### src/rtl/di_io_bus_bridge.sv
// -----------------------------------------------------------------------------
// di_io_bus_bridge
//
// Purpose:
//   di bus terminal that turns host register reads and writes into
//   MicroBlaze-style IO bus transactions. The host talks to this block through
//   the di handshake; the block acts as IO bus initiator, one transaction at a
//   time, and returns the peripheral's read data and completion status.
//
// Ports:
//   ifclk, resetb            clock (rising edge) and synchronous active-low reset
//   di_term_addr             terminal select, compared against TERM_ADDR
//   di_reg_addr, di_len      starting word address and transfer length in bytes
//   di_read_mode/_req/di_read, di_read_rdy, di_reg_datao    read handshake
//   di_write_mode/di_write, di_write_rdy, di_reg_datai      write handshake
//   di_transfer_status       bit0 timeout, bit1 mode conflict (sticky)
//   IO_Addr/Read/Write_Strobe, IO_Address, IO_Byte_Enable, IO_Write_Data
//                            IO bus request side (all registered)
//   IO_Read_Data, IO_Ready   IO bus response side
// -----------------------------------------------------------------------------
module di_io_bus_bridge #(
    parameter logic [15:0] TERM_ADDR      = 16'h0010,
    parameter int          DI_DATA_WIDTH  = 32,
    parameter int          TIMEOUT_CYCLES = 255
) (
    input  logic                     ifclk,
    input  logic                     resetb,
    input  logic [15:0]              di_term_addr,
    input  logic [31:0]              di_reg_addr,
    input  logic [31:0]              di_len,
    input  logic                     di_read_mode,
    input  logic                     di_read_req,
    input  logic                     di_read,
    output logic                     di_read_rdy,
    output logic [DI_DATA_WIDTH-1:0] di_reg_datao,
    input  logic                     di_write_mode,
    input  logic                     di_write,
    output logic                     di_write_rdy,
    input  logic [DI_DATA_WIDTH-1:0] di_reg_datai,
    output logic [15:0]              di_transfer_status,
    output logic                     IO_Addr_Strobe,
    output logic                     IO_Read_Strobe,
    output logic                     IO_Write_Strobe,
    output logic [31:0]              IO_Address,
    output logic [3:0]               IO_Byte_Enable,
    output logic [DI_DATA_WIDTH-1:0] IO_Write_Data,
    input  logic [DI_DATA_WIDTH-1:0] IO_Read_Data,
    input  logic                     IO_Ready
);

    typedef enum logic [1:0] {
        IDLE    = 2'd0,
        RD_WAIT = 2'd1,
        RD_HOLD = 2'd2,
        WR_WAIT = 2'd3
    } state_t;

    localparam logic [15:0] TMO_LIMIT = TIMEOUT_CYCLES[15:0];

    state_t                   state_q,    state_d;
    logic [27:0]              wordAddr_q, wordAddr_d;
    logic [15:0]              tmoCnt_q,   tmoCnt_d;
    logic                     modeSeen_q, modeSeen_d;
    logic                     rdRdy_q,    rdRdy_d;
    logic                     wrRdy_q,    wrRdy_d;
    logic [DI_DATA_WIDTH-1:0] datao_q,    datao_d;
    logic [1:0]               status_q,   status_d;
    logic                     addrStb_q,  addrStb_d;
    logic                     rdStb_q,    rdStb_d;
    logic                     wrStb_q,    wrStb_d;
    logic [31:0]              ioAddr_q,   ioAddr_d;
    logic [3:0]               ioBe_q,     ioBe_d;
    logic [DI_DATA_WIDTH-1:0] ioWdata_q,  ioWdata_d;

    logic        sel;
    logic        rdModeEff;
    logic        wrOk;
    logic        modeAct;
    logic        tmoHit;
    logic [3:0]  byteEn;
    logic [27:0] nextAddr;
    logic        unused_addr_bits;

    // Everything the host drives is qualified by the terminal select, so a
    // transaction aimed at another terminal never disturbs this one.
    assign sel       = (di_term_addr == TERM_ADDR);
    assign rdModeEff = sel & di_read_mode;
    assign wrOk      = sel & di_write_mode & ~di_read_mode;
    assign modeAct   = sel & (di_read_mode | di_write_mode);
    assign tmoHit    = (tmoCnt_q >= TMO_LIMIT);
    assign nextAddr  = wordAddr_q + 28'd1;

    // The IO bus is word addressed through a fixed 0xC0000000 window, so the
    // top four bits of the di address have nowhere to go.
    assign unused_addr_bits = ^di_reg_addr[31:28];

    // Byte lanes only narrow for 1- and 2-byte transfers; any other length is
    // a full word.
    always_comb begin
        if (di_len == 32'd1) begin
            byteEn = 4'h1;
        end else if (di_len == 32'd2) begin
            byteEn = 4'h3;
        end else begin
            byteEn = 4'hF;
        end
    end

    // Next-state and output logic. Strobes default low so they can never be
    // wider than one cycle, and the write-ready flag is recomputed every cycle
    // so it only shows in IDLE while a clean write mode is held.
    always_comb begin
        state_d    = state_q;
        wordAddr_d = wordAddr_q;
        tmoCnt_d   = tmoCnt_q;
        modeSeen_d = modeAct;
        rdRdy_d    = rdRdy_q;
        wrRdy_d    = 1'b0;
        datao_d    = datao_q;
        status_d   = status_q;
        addrStb_d  = 1'b0;
        rdStb_d    = 1'b0;
        wrStb_d    = 1'b0;
        ioAddr_d   = ioAddr_q;
        ioBe_d     = ioBe_q;
        ioWdata_d  = ioWdata_q;

        case (state_q)
            IDLE: begin
                rdRdy_d = 1'b0;
                if (sel && !di_read_mode && !di_write_mode) begin
                    wordAddr_d = di_reg_addr[27:0];
                end
                // Status is sticky across a whole mode session and is only
                // wiped when the host opens a new one.
                if (modeAct && !modeSeen_q) begin
                    status_d = 2'b00;
                end
                if (rdModeEff && di_read_req) begin
                    addrStb_d = 1'b1;
                    rdStb_d   = 1'b1;
                    ioAddr_d  = {2'b11, wordAddr_q, 2'b00};
                    ioBe_d    = byteEn;
                    tmoCnt_d  = 16'd0;
                    state_d   = RD_WAIT;
                end else if (wrOk && wrRdy_q && di_write) begin
                    addrStb_d = 1'b1;
                    wrStb_d   = 1'b1;
                    ioAddr_d  = {2'b11, wordAddr_q, 2'b00};
                    ioBe_d    = byteEn;
                    ioWdata_d = di_reg_datai;
                    tmoCnt_d  = 16'd0;
                    state_d   = WR_WAIT;
                end else begin
                    wrRdy_d = wrOk;
                end
            end

            RD_WAIT: begin
                tmoCnt_d = tmoCnt_q + 16'd1;
                // IO_Ready beats a timeout landing on the same cycle.
                if (IO_Ready || tmoHit) begin
                    datao_d = IO_Ready ? IO_Read_Data : '0;
                    if (!IO_Ready) begin
                        status_d[0] = 1'b1;
                    end
                    if (rdModeEff) begin
                        rdRdy_d = 1'b1;
                        state_d = RD_HOLD;
                    end else begin
                        state_d = IDLE;
                    end
                end
            end

            RD_HOLD: begin
                if (sel && di_read) begin
                    wordAddr_d = nextAddr;
                    rdRdy_d    = 1'b0;
                    if (rdModeEff) begin
                        addrStb_d = 1'b1;
                        rdStb_d   = 1'b1;
                        ioAddr_d  = {2'b11, nextAddr, 2'b00};
                        ioBe_d    = byteEn;
                        tmoCnt_d  = 16'd0;
                        state_d   = RD_WAIT;
                    end else begin
                        state_d = IDLE;
                    end
                end else if (!rdModeEff) begin
                    rdRdy_d = 1'b0;
                    state_d = IDLE;
                end
            end

            WR_WAIT: begin
                tmoCnt_d = tmoCnt_q + 16'd1;
                if (IO_Ready || tmoHit) begin
                    if (!IO_Ready) begin
                        status_d[0] = 1'b1;
                    end
                    wordAddr_d = nextAddr;
                    wrRdy_d    = wrOk;
                    state_d    = IDLE;
                end
            end

            default: begin
                state_d = IDLE;
            end
        endcase

        // A conflicting mode request is flagged from any state; reads carry on.
        if (sel && di_read_mode && di_write_mode) begin
            status_d[1] = 1'b1;
        end
    end

    // State and output registers with synchronous active-low reset; a reset
    // mid-transfer drops straight back to IDLE with every output cleared.
    always_ff @(posedge ifclk) begin
        if (!resetb) begin
            state_q    <= IDLE;
            wordAddr_q <= '0;
            tmoCnt_q   <= '0;
            modeSeen_q <= 1'b0;
            rdRdy_q    <= 1'b0;
            wrRdy_q    <= 1'b0;
            datao_q    <= '0;
            status_q   <= '0;
            addrStb_q  <= 1'b0;
            rdStb_q    <= 1'b0;
            wrStb_q    <= 1'b0;
            ioAddr_q   <= '0;
            ioBe_q     <= '0;
            ioWdata_q  <= '0;
        end else begin
            state_q    <= state_d;
            wordAddr_q <= wordAddr_d;
            tmoCnt_q   <= tmoCnt_d;
            modeSeen_q <= modeSeen_d;
            rdRdy_q    <= rdRdy_d;
            wrRdy_q    <= wrRdy_d;
            datao_q    <= datao_d;
            status_q   <= status_d;
            addrStb_q  <= addrStb_d;
            rdStb_q    <= rdStb_d;
            wrStb_q    <= wrStb_d;
            ioAddr_q   <= ioAddr_d;
            ioBe_q     <= ioBe_d;
            ioWdata_q  <= ioWdata_d;
        end
    end

    assign di_read_rdy        = rdRdy_q;
    assign di_reg_datao       = datao_q;
    assign di_write_rdy       = wrRdy_q;
    assign di_transfer_status = {14'd0, status_q};
    assign IO_Addr_Strobe     = addrStb_q;
    assign IO_Read_Strobe     = rdStb_q;
    assign IO_Write_Strobe    = wrStb_q;
    assign IO_Address         = ioAddr_q;
    assign IO_Byte_Enable     = ioBe_q;
    assign IO_Write_Data      = ioWdata_q;

endmodule
### config.mk
export PLATFORM = ihp-sg13g2
export DESIGN_NAME = di_io_bus_bridge
export DESIGN_NICKNAME = d
export VERILOG_FILES = /design/src/rtl/di_io_bus_bridge.sv
export SDC_FILE = /design/constraint.sdc
export NUM_CORES = 1
export LEC_CHECK = 0
export BUFFER_PORTS_ARGS = -buffer_cell sg13g2_buf_1
export CAP_MARGIN = 20
export CORE_MARGIN = 35
export CORE_UTILIZATION = 51
export CTS_CLUSTER_DIAMETER = 200
export DETAILED_ROUTE_END_ITERATION = 10
export PLACE_DENSITY = 0.82
export REMOVE_ABC_BUFFERS = 1
export SYNTH_ARGS = -nofsm -noshare
export SYNTH_HDL_FRONTEND = slang
export SYNTH_SLANG_ARGS = --single-unit
### constraint.sdc
create_clock -name ifclk -period 1.72 [get_ports ifclk]
set_input_delay 0.344 -clock ifclk [delete_from_list [all_inputs] [get_ports ifclk]]
set_output_delay 0.344 -clock ifclk [all_outputs]
set_load 0.01 [all_outputs]
### Word level (Yosys, flattened, before mapping)

Index checks and enable logic that the tools add are counted.

* logic and storage cells: 128
* input port bits: 152
* output and inout bits: 121
* bits in registers: 154

* equality and inequality tests: 17
* bitwise logic cells: 9
* mux-type cells: 53
* magnitude comparators: 1
* add/sub/neg operators: 2
* reductions and logical operators: 31

Operators with widths (count)
* 32-bit 2-to-1 mux: 5
* 28-bit 2-to-1 mux: 3
* 28-bit case mux with 3 select lines: 1
* 16-bit 2-to-1 mux: 4
* 32-bit case mux with 2 select lines: 1
* 16-bit case mux with 3 select lines: 1
* 32-bit by 1-bit == test with 1-bit output (second input constant): 1
* 32-bit by 2-bit == test with 1-bit output (second input constant): 1
* 28-bit by 1-bit adder with 28-bit output (second input constant): 1
* 4-bit 2-to-1 mux: 6
* 4-bit AND reduction: 5
* 1-bit 2-to-1 mux: 17
* 16-bit by 1-bit adder with 16-bit output (second input constant): 1
* 16-bit by 5-bit == test with 1-bit output (second input constant): 1
* 16-bit by 8-bit greater-or-equal comparator with 1-bit output (second input constant): 1
* 2-bit 2-to-1 mux: 8
* 2-bit inequality test (second input constant): 8
* 1-bit logical AND: 9
* 1-bit case mux with 2 select lines: 4
* 2-bit case mux with 4 select lines: 1
* 4-bit case mux with 2 select lines: 1
* 2-bit nonzero test: 4
* 3-bit inequality test (second input constant): 2
* 3-bit AND reduction: 2
* other kinds (14): 25

### Longest topological paths before layout

Gate-level depths: netlist of run 1.

* depth in word-level cells: 8
* gate-level depth with buffers: 11
* mapped depth without buffers: 6

### Worst setup path before layout of run 1

Ideal clock, no wire load.

* kind: input to register
* start: input di_term_addr[1]
* end: register wordAddr_q[13]
* setup time: 0.126 ns
* setup slack: 0.206 ns
* required time: 1.594 ns
* arrival: 1.389 ns
* stages on the path: 8
* path buffers: 2
* cells stage by stage: nor4_2 > nand4_1 > buf_1 > nor3_2 > buf_8 > mux2_2 > a22oi_1 > o21ai_1

* cells in the longest elaborated chain, start to end: 5
* elaborated cells on any way between the ends: 7
* classes of those cells: eq/ne (3); reduce/logical (4)

Ends and longest elaborated chain
* start: declaration: line 28 `input logic [15:0] di_term_addr,`
* 16-bit by 5-bit == test with 1-bit output (*): line 86 `assign sel = (di_term_addr == TERM_ADDR);`
* 1-bit logical AND (2 in a row): line 131 `if (sel && !di_read_mode && !di_write_mode) begin`
* 2-bit inequality test (no source line)
* 4-bit AND reduction (no source line) (*)
* end signal: assignment: line 239 `wordAddr_q <= wordAddr_d;`
* end: declaration: line 61 `logic [27:0] wordAddr_q, wordAddr_d;`

Mark *: on every way between the ends. The rest lies on a longest branch, timed or not.
A chain may end at the register's enable or synchronous reset.

### Final worst setup path of run 1

* start: register wordAddr_q[13]
* end: register wordAddr_q[16]

* cells in the longest elaborated chain, start to end: 3
* elaborated cells on any way between the ends: 4
* classes of those cells: add/sub (1); mux (3)

Ends and longest elaborated chain
* 28-bit by 1-bit adder with 28-bit output (*): line 91 `assign nextAddr = wordAddr_q + 28'd1;`
* 28-bit 2-to-1 mux (on tied branches): line 198, 177
* 28-bit case mux with 3 select lines (*): line 128 `case (state_q)`

Mark *: on every way between the ends. The rest lies on a longest branch, timed or not. The select of a mux whose other input is x is not followed.

==> flow_summary.json, run 1 <==
{
  "fin_crit_ns": 1.60,
  "worst_setup_path_end_kind": "register",
  "pin_count": 273,
  "grt.overflow.total": 0,
  "rows": 45,
  "antenna_found_initial": 0,
  "drv_slew": 0,
  "crit_path_start_kind": "register",
  "grt_pass1_wl_um": 63500,
  "powerDensity_nw_per_um2": 439,
  "grt_max_degree": 17,
  "cp_num_buf_inv": 1,
  "clock_latency_ns": 0.37,
  "cts_made_buffers": 49,
  "final_nets": 1642,
  "cts.path.max_buffers": 3,
  "cpLargestDelayFamily": "simple AND/OR/NAND/NOR gates",
  "synth_top_area_share_pct": 46.5,
  "irDropWorstVdd_mv": 7.52,
  "hold_viol": 0,
  "grtUsageTotal_pct": 9.19,
  "die_w_um": 246,
  "final_antenna_net_count": 0,
  "power.leakage_nw": 694,
  "skew_ns": 0.00664,
  "drc": 0,
  "first_pass_iters": 4,
  "ys.flop_type": "dfrbpq_1",
  "cts_root_buf": "buf_8",
  "drtIter0Drc": 610,
  "synthTopCellsByCount": "149 x dfrbpq_1, 125 x nand2_1, 120 x a21oi_1",
  "status": "finished, violations left",
  "drive_gt1_share_pct": 7.27,
  "port_buffers": 252,
  "gp_congestion": 0.593,
  "crit_slowest_cell": "nand4_1",
  "syn-cell-area_um2": 15700,
  "clk_pin_slew_ns": 0.03,
  "cp_cell_sequence": "nand4_1, nor4_2, buf_1, nand2_2, nor4_1, a22oi_1, o21ai_1",
  "dpl.hpwl_um": 35100,
  "cp.required_ns": 1.96,
  "power_mw": 8.93,
  "cts_tree": "built",
  "finalSetupViolCount": 0,
  "num_vias": 8492,
  "initial_core_util_pct": 52.7,
  "max_freq_ghz": 0.624,
  "violations": "fanout limit",
  "drv_cap": 0,
  "synth-seq-cells": 149,
  "synth.avg_cell_area_um2": 15.7,
  "syn_inst": 1002,
  "totalWireLength_um": 42700,
  "antennaDiodeCount": 0,
  "yosysMostFrequentCell": "dfrbpq_1",
  "arrival_ns": 1.84,
  "grt_setup_unrepaired": "false",
  "routedWlPerCell_um": 28.5,
  "synthDistinctLibCells": 40,
  "synth_area_leaders": "dfrbpq_1 46%, a21oi_1 6.9%, nand2_1 5.8%, o21ai_1 3.9%, nand3_1 3.2%",
  "grt_pass1_vias": 8522,
  "die_h_um": 246,
  "crit_path_max_incr_delay_ns": 0.30,
  "coreArea_um2": 29800,
  "hp-class": "in2reg",
  "slew_headroom_pct": 80.9,
  "crit_fanout": 7,
  "drv_fanout": 1,
  "fin_crit_sh_pct": 93.2,
  "yosysWarnings": 1,
  "worst_pin_slew_ns": 0.479,
  "dieArea_um2": 60300,
  "layout-area-overhead-vs-synth_pct": 29.5,
  "worst_slack_ns": 0.118,
  "nWellTaps": 0,
  "htreeDepth": 5,
  "dpl_worst_slack_ns": -0.0721,
  "yosysSeqAreaShare_pct": 46.5,
  "path_class": "reg2reg",
  "viasPerCell": 5.67,
  "yosysTopAreaCell": "dfrbpq_1",
  "holdBufCountCts": 0,
  "clock_sinks": 149
}
==> layer usage <==
layer	routed length, um	vias up	part of all wire [%]	GRT usage (%)
Metal5	15	-	0.035	0
Metal4	1710	2	4.0	0.336
Metal3	17700	282	41	13.3
Metal2	23300	3801	55	24.3
Metal1	-	4407	-	-
==> final timing paths <==
path	end	slack, ns	from	cells past startpoint
hold / removal	IO_Write_Data[28]	0.15	di_reg_datai[28]	3
hold reg to reg	IO_Address[12]	0.29	IO_Address[12]	2
setup / recovery	wordAddr_q[16]	0.12	wordAddr_q[13]	7
setup reg to reg	wordAddr_q[16]	0.12	wordAddr_q[13]	7
==> area by class of cell <==
class,instances,area [um^2]
fillers,1501,9450
flip-flops and latches,149,7300
multi-input cells,702,6910
repair buffers,398,3250
clock buffers,49,1500
tie cells,165,1200
inverters,25,136
clock inverters,11,59.9
==> where the power goes <==
group | internal (mW) | switching [mW]
combinational | 0.0811 | 0.148
sequential | 4.70 | 0.00579
clock | 2.77 | 1.22
==> metrics by stage <==
step           util [%]  instance area [um^2]  hold slack, ns  cells  setup TNS, ns
6_report           68.3                 20400           0.146   1499              0
3_3_place_gp       62.8                 18700           0.277   1431         -0.299
4_1_cts            68.1                 20300           0.120   1493              0
5_1_grt            68.3                 20400           0.110   1499              0
3_5_place_dp       62.8                 18700           0.284   1431          -1.32
2_1_floorplan         -                 15500           0.288   1041         -56.41
==> worst reg2reg max path, stage delays in order, from the launching register on <==
cell and delay, ns:
dfrbpq_1 0.26, nand4_1 0.30, nor4_2 0.26, buf_1 0.17, nand2_2 0.11, nor4_1 0.18
a22oi_1 0.12, o21ai_1 0.06
==> repair_timing <==
item                       in CTS  in global routing
setup endpoints to repair      28                 12
gates resized for setup         1                  1
pin swaps                       1                  3
setup buffers                   2                  6
cloned                          0                  0
==> registers in the layout, indices dropped and copies added (netlist names) <==
| register | flops |
|---|---|
| IO_Addr_Strobe | 1 |
| IO_Address | 28 |
| IO_Byte_Enable | 3 |
| IO_Read_Strobe | 1 |
| IO_Write_Data | 32 |
| IO_Write_Strobe | 1 |
| di_read_rdy | 1 |
| di_reg_datao | 32 |
| di_write_rdy | 1 |
| modeSeen_q | 1 |
| state_q | 2 |
| status_q | 2 |
| tmoCnt_q | 16 |
| wordAddr_q | 28 |
==> cells in the final DEF, fill, tap and decap left out, types with 4 or more instances in the layout <==
cell and n:
a21o_1 5, a21oi_1 119, a221oi_1 12, a22oi_1 22, and2_1 19, and3_1 5, and4_1 8, buf_1 357
buf_16 16, buf_2 19, buf_4 4, buf_8 51, dfrbpq_1 149, inv_1 36, mux2_1 25, nand2_1 125
nand2b_1 37, nand3_1 56, nand4_1 25, nor2_1 51, nor2b_1 6, nor3_1 19, nor3_2 4, nor4_1 25
nor4_2 4, o21ai_1 68, or2_1 9, or3_1 10, or4_1 6, tiehi 149, tielo 16, xnor2_1 23
xor2_1 5
==> logic make-up (layout without fill, tap and decap cells) <==
family	Yosys count	after routing	synth area share [%]
AO/OA/AOI/OAI	229	229	14.1
buffers and inverters	149	483	9.51
flip-flops	149	149	46.5
AND/OR/NAND/NOR	419	419	24.3
other	2	165	0.0924
XOR/XNOR	28	28	2.59
multiplexers	26	26	3.01
(Power assumes the default switching activity.)
==> run 2, diff against run 1 <==
--- a/config.mk
+++ b/config.mk
@@ -11,7 +11,7 @@
 export CORE_UTILIZATION = 51
 export CTS_CLUSTER_DIAMETER = 200
 export DETAILED_ROUTE_END_ITERATION = 10
-export PLACE_DENSITY = 0.82
+export PLACE_DENSITY_LB_ADDON = 0.15
 export REMOVE_ABC_BUFFERS = 1
 export SYNTH_ARGS = -nofsm -noshare
 export SYNTH_HDL_FRONTEND = slang
==> flow_summary.json, run 2 (synthesis gave the netlist of run 1 again) <==
{
  "fin_area_um2": 20300,
  "grt_pass1_wl_um": 62000,
  "first_pass_iters": 4,
  "dpl.hpwl_um": 34600,
  "final_core_util_pct": 68.3,
  "layout_commonest_cell": "buf_1",
  "hold_viol": 0,
  "max_freq_ghz": 0.618,
  "port_buffers": 252,
  "power.leakage_nw": 696,
  "viasPerCell": 5.51,
  "antennaDiodeCount": 0,
  "grt_max_degree": 17,
  "wl_metal2_um": 22600,
  "htreeDepth": 5,
  "cts_made_buffers": 49,
  "final_cell_mix": "356 x buf_1, 149 x dfrbpq_1, 149 x tiehi",
  "coreArea_um2": 29800,
  "clk_pin_slew_ns": 0.03,
  "drc": 0,
  "layout-area-overhead-vs-synth_pct": 29.5,
  "reg2reg_from": "state_q[1]",
  "pin_count": 273,
  "rrSetupSlack_ns": 0.10,
  "hp-class": "in2reg",
  "path_class": "reg2reg",
  "r2r-end": "wordAddr_q[9]",
  "cp.required_ns": 1.97,
  "violations": "fanout limit",
  "final_nets": 1645,
  "dpl_worst_slack_ns": -0.0338,
  "totalWireLength_um": 41700,
  "grtUsageTotal_pct": 8.95,
  "powerDensity_nw_per_um2": 439,
  "wl_metal3_um": 18100,
  "hold-path-cell-count": 3,
  "fin_crit_ns": 1.62,
  "dieArea_um2": 60300,
  "drv_fanout": 1,
  "grt.overflow.total": 0,
  "cts.path.max_buffers": 3,
  "n_fill_cell": 1505,
  "grt_setup_unrepaired": "false",
  "finalSetupViolCount": 0,
  "slew_headroom_pct": 84.0,
  "routedWlPerCell_um": 27.7,
  "arrival_ns": 1.86,
  "seq_area_um2": 7300,
  "crit_path_start_kind": "register",
  "wl_metal4_um": 963,
  "cts_root_buf": "buf_8",
  "num_vias": 8273,
  "fin_crit_sh_pct": 94.0,
  "irDropWorstVdd_mv": 9.30,
  "place_area_um2": 18700,
  "initial_core_util_pct": 52.7,
  "nWellTaps": 0,
  "worst_pin_slew_ns": 0.400,
  "die_w_um": 246,
  "worst_setup_path_end_kind": "register",
  "skew_ns": 0.00565,
  "holdBufCountCts": 0,
  "clock_latency_ns": 0.37,
  "power_mw": 8.93,
  "drv_slew": 0,
  "cts_tree": "built",
  "grt_pass1_vias": 8493,
  "drtIter0Drc": 557,
  "final_antenna_net_count": 0,
  "rows": 45,
  "multi_input_area_um2": 6910,
  "reg2reg_depth": 9,
  "clock_sinks": 149,
  "die_h_um": 246,
  "worst_slack_ns": 0.103,
  "worstHoldEndpoint": "IO_Write_Data[8]",
  "gp_congestion": 0.598,
  "antenna_found_initial": 0,
  "drv_cap": 0,
  "worstHoldStart": "di_reg_datai[8]",
  "status": "finished, violations left",
  "crit_fanout": 8,
  "drive_gt1_share_pct": 7.52
}
## run 2: metrics by stage
step	hold slack [ns]	setup TNS, ns	std cells
global route	0.122	0	1502
finish	0.146	0	1502
detailed placement	0.284	-0.0628	1436
floorplan	0.288	-56.41	1041
global placement	0.278	0	1436
CTS	0.123	0	1496
## run 2: what timing repair did
action	CTS	global route
setup endpoints to repair	0	7
gates resized for setup	0	1
setup buffers	0	6
hold endpoints to repair	0	0
## run 2: worst max-delay path by stage
stage	end	start	cells after the start	slack, ns
CTS	wordAddr_q[26]	tmoCnt_q[8]	7	0.10
finish	wordAddr_q[9]	state_q[1]	9	0.10
global placement	wordAddr_q[6]	di_term_addr[10]	10	0.02
floorplan	IO_Write_Data[0]	di_term_addr[10]	6	-0.81
detailed placement	wordAddr_q[6]	di_term_addr[10]	10	-0.03
global route	wordAddr_q[26]	state_q[1]	8	0.004
## run 2: final cells by class
type,count,area share (%)
tie,165,5.89
multi-input combinational,702,34.0
clock inverter,11,0.294
sequential,149,35.9
inverter,25,0.669
clock buffer,49,7.39
timing repair buffer,401,15.9
## run 2: layer usage
metal	share of wire [%]	vias to the layer above	global-route usage, %
Metal1	-	4399	-
Metal4	2.3	0	0.245
Metal2	54	3727	22.3
Metal3	44	147	14.1
Metal5	0	-	0
## run 2: power breakdown
part           switching, mW  internal, mW  total [mW]
registers            0.00503          4.70        4.71
logic                  0.146        0.0781       0.224
clock network           1.22          2.77        4.00
total                   1.37          7.55        8.93
## run 2: critical path, stage by stage (launching register included)
cell and delay [ns]:
dfrbpq_1 0.26, buf_2 0.16, and2_1 0.11, a22oi_1 0.13
nor3_2 0.19, buf_2 0.20, a21oi_2 0.13, buf_1 0.11
or4_1 0.16, nand4_1 0.04
==> run 3, diff against run 2 <==
==> constraint.sdc (replaced) <==
create_clock -name ifclk -period 1.9 [get_ports ifclk]
set_input_delay 0.38 -clock ifclk [delete_from_list [all_inputs] [get_ports ifclk]]
set_output_delay 0.38 -clock ifclk [all_outputs]
set_load 0.01 [all_outputs]
==> flow_summary.json, run 3 (synthesis gave the netlist of run 1 again) <==
{
  "drv_slew": 0,
  "skew_ns": 0.00819,
  "clock_latency_ns": 0.37,
  "grtUsageTotal_pct": 9.01,
  "layout_commonest_cell": "buf_1",
  "grt_pass1_wl_um": 62300,
  "grt_max_degree": 17,
  "drtIter0Drc": 531,
  "cts_root_buf": "buf_8",
  "grt_setup_unrepaired": "false",
  "reg2reg_from": "tmoCnt_q[0]",
  "hold_viol": 0,
  "worst-path-stages": 8,
  "viasPerCell": 5.62,
  "totalWireLength_um": 42000,
  "worst_setup_path_end_kind": "register",
  "cp-startpoint": "tmoCnt_q[0]",
  "final_nets": 1618,
  "port_buffers": 252,
  "antenna_found_initial": 0,
  "fin_crit_ns": 1.70,
  "rrSetupSlack_ns": 0.20,
  "hold_ws_ns": 0.184,
  "powerDensity_nw_per_um2": 404,
  "cts_resized": 0,
  "worst_pin_slew_ns": 0.424,
  "cts_tree": "built",
  "drv_cap": 0,
  "cp_num_buf_inv": 2,
  "holdBufCountCts": 0,
  "power.leakage_nw": 707,
  "first_pass_iters": 5,
  "cp_cell_sequence": "and4_1, nand4_1, a21oi_1, buf_1, nand2_2, buf_1, nand2_1, a21oi_1",
  "clock_sinks": 149,
  "worst_slack_ns": 0.197,
  "violations": "fanout limit",
  "fin_crit_sh_pct": 89.6,
  "crit_path_max_incr_delay_ns": 0.24,
  "dpl_worst_slack_ns": 0.0303,
  "dieArea_um2": 60300,
  "reg2reg_depth": 8,
  "crit_slowest_cell": "dfrbpq_1",
  "grt.overflow.total": 0,
  "antennaDiodeCount": 0,
  "initial_core_util_pct": 52.7,
  "die_h_um": 246,
  "coreArea_um2": 29800,
  "crit_path_start_kind": "register",
  "status": "finished, violations left",
  "die_w_um": 246,
  "finalSetupViolCount": 0,
  "hp-class": "in2reg",
  "r2r-end": "di_reg_datao[4]",
  "path_class": "reg2reg",
  "num_vias": 8296,
  "layout-area-overhead-vs-synth_pct": 27.3,
  "n_fill_cell": 1536,
  "routedWlPerCell_um": 28.5,
  "crit_fanout": 8,
  "cp.required_ns": 2.14,
  "pin_count": 273,
  "endpoint": "di_reg_datao[4]",
  "max_freq_ghz": 0.587,
  "slew_headroom_pct": 83.1,
  "final_antenna_net_count": 0,
  "grt_pass1_vias": 8495,
  "final_cell_mix": "346 x buf_1, 149 x dfrbpq_1, 149 x tiehi",
  "drc": 0,
  "htreeDepth": 5,
  "drive_gt1_share_pct": 6.44,
  "cts.path.max_buffers": 3,
  "irDropWorstVdd_mv": 12.0,
  "dpl.hpwl_um": 34900,
  "drv_fanout": 1,
  "rows": 45,
  "clk_pin_slew_ns": 0.03,
  "nWellTaps": 0,
  "arrival_ns": 1.95,
  "cpLargestDelayFamily": "simple AND/OR/NAND/NOR gates",
  "cts_made_buffers": 49,
  "final_core_util_pct": 67.1,
  "cts_setup_buffers": 0,
  "gp_congestion": 0.597
}
-- run 3: stage by stage --
stage	TNS [ns]	cell area, um^2	std cells	power [mW]
2_1_floorplan	-37.79	15500	1041	4.36
3_3_place_gp	0	18400	1415	4.48
3_5_place_dp	0	18400	1415	4.49
4_1_cts	0	20000	1475	8.11
5_1_grt	0	20000	1475	8.29
6_report	0	20000	1475	8.09
-- run 3: worst reg2reg max path, delay by kind of cell, from the launching register on --
| family | cells | stage delay [ns] |
|---|---|---|
| AO/OA/AOI/OAI | 2 | 0.23 |
| buffers and inverters | 2 | 0.40 |
| flip-flops | 1 | 0.24 |
| AND/OR/NAND/NOR | 4 | 0.71 |
-- run 3: area by class of cell --
class                           count  area [um^2]  area share (%)
Clock buffer                       49         1500            7.52
Clock inverter                     11         59.9           0.299
Inverter                           25          136           0.681
Multi-Input combinational cell    702         6900            34.5
Sequential cell                   149         7300            36.5
Tie cell                          165         1200            5.99
Timing Repair Buffer              374         2900            14.5
-- run 3: how the worst min path moves through the flow --
stage | start | endpoint | slack [ns] | depth (start not counted)
after floorplan | wordAddr_q[27] | wordAddr_q[27] | 0.29 | 2
after global placement | di_reg_datao[30] | di_reg_datao[30] | 0.28 | 2
after detailed placement | di_reg_datao[7] | di_reg_datao[7] | 0.28 | 2
after CTS | di_reg_datai[5] | IO_Write_Data[5] | 0.15 | 3
after global routing | di_reg_datai[15] | IO_Write_Data[15] | 0.16 | 3
final | di_reg_datai[22] | IO_Write_Data[22] | 0.18 | 3
-- run 3: metal layers --
metal	share of wire, %	up-vias	track usage, %	wire length [um]
Metal5	0	-	0	0
Metal4	2.7	0	0.343	1120
Metal3	43	179	13.9	18200
Metal2	54	3779	22.7	22700
Metal1	-	4338	-	-
-- run 3: power breakdown --
part / internal (mW) / total (mW) / switching (mW)
registers: 4.25 / 4.26 / 0.00481
logic: 0.0702 / 0.203 / 0.132
clock network: 2.51 / 3.62 / 1.11
total: 6.84 / 8.09 / 1.25
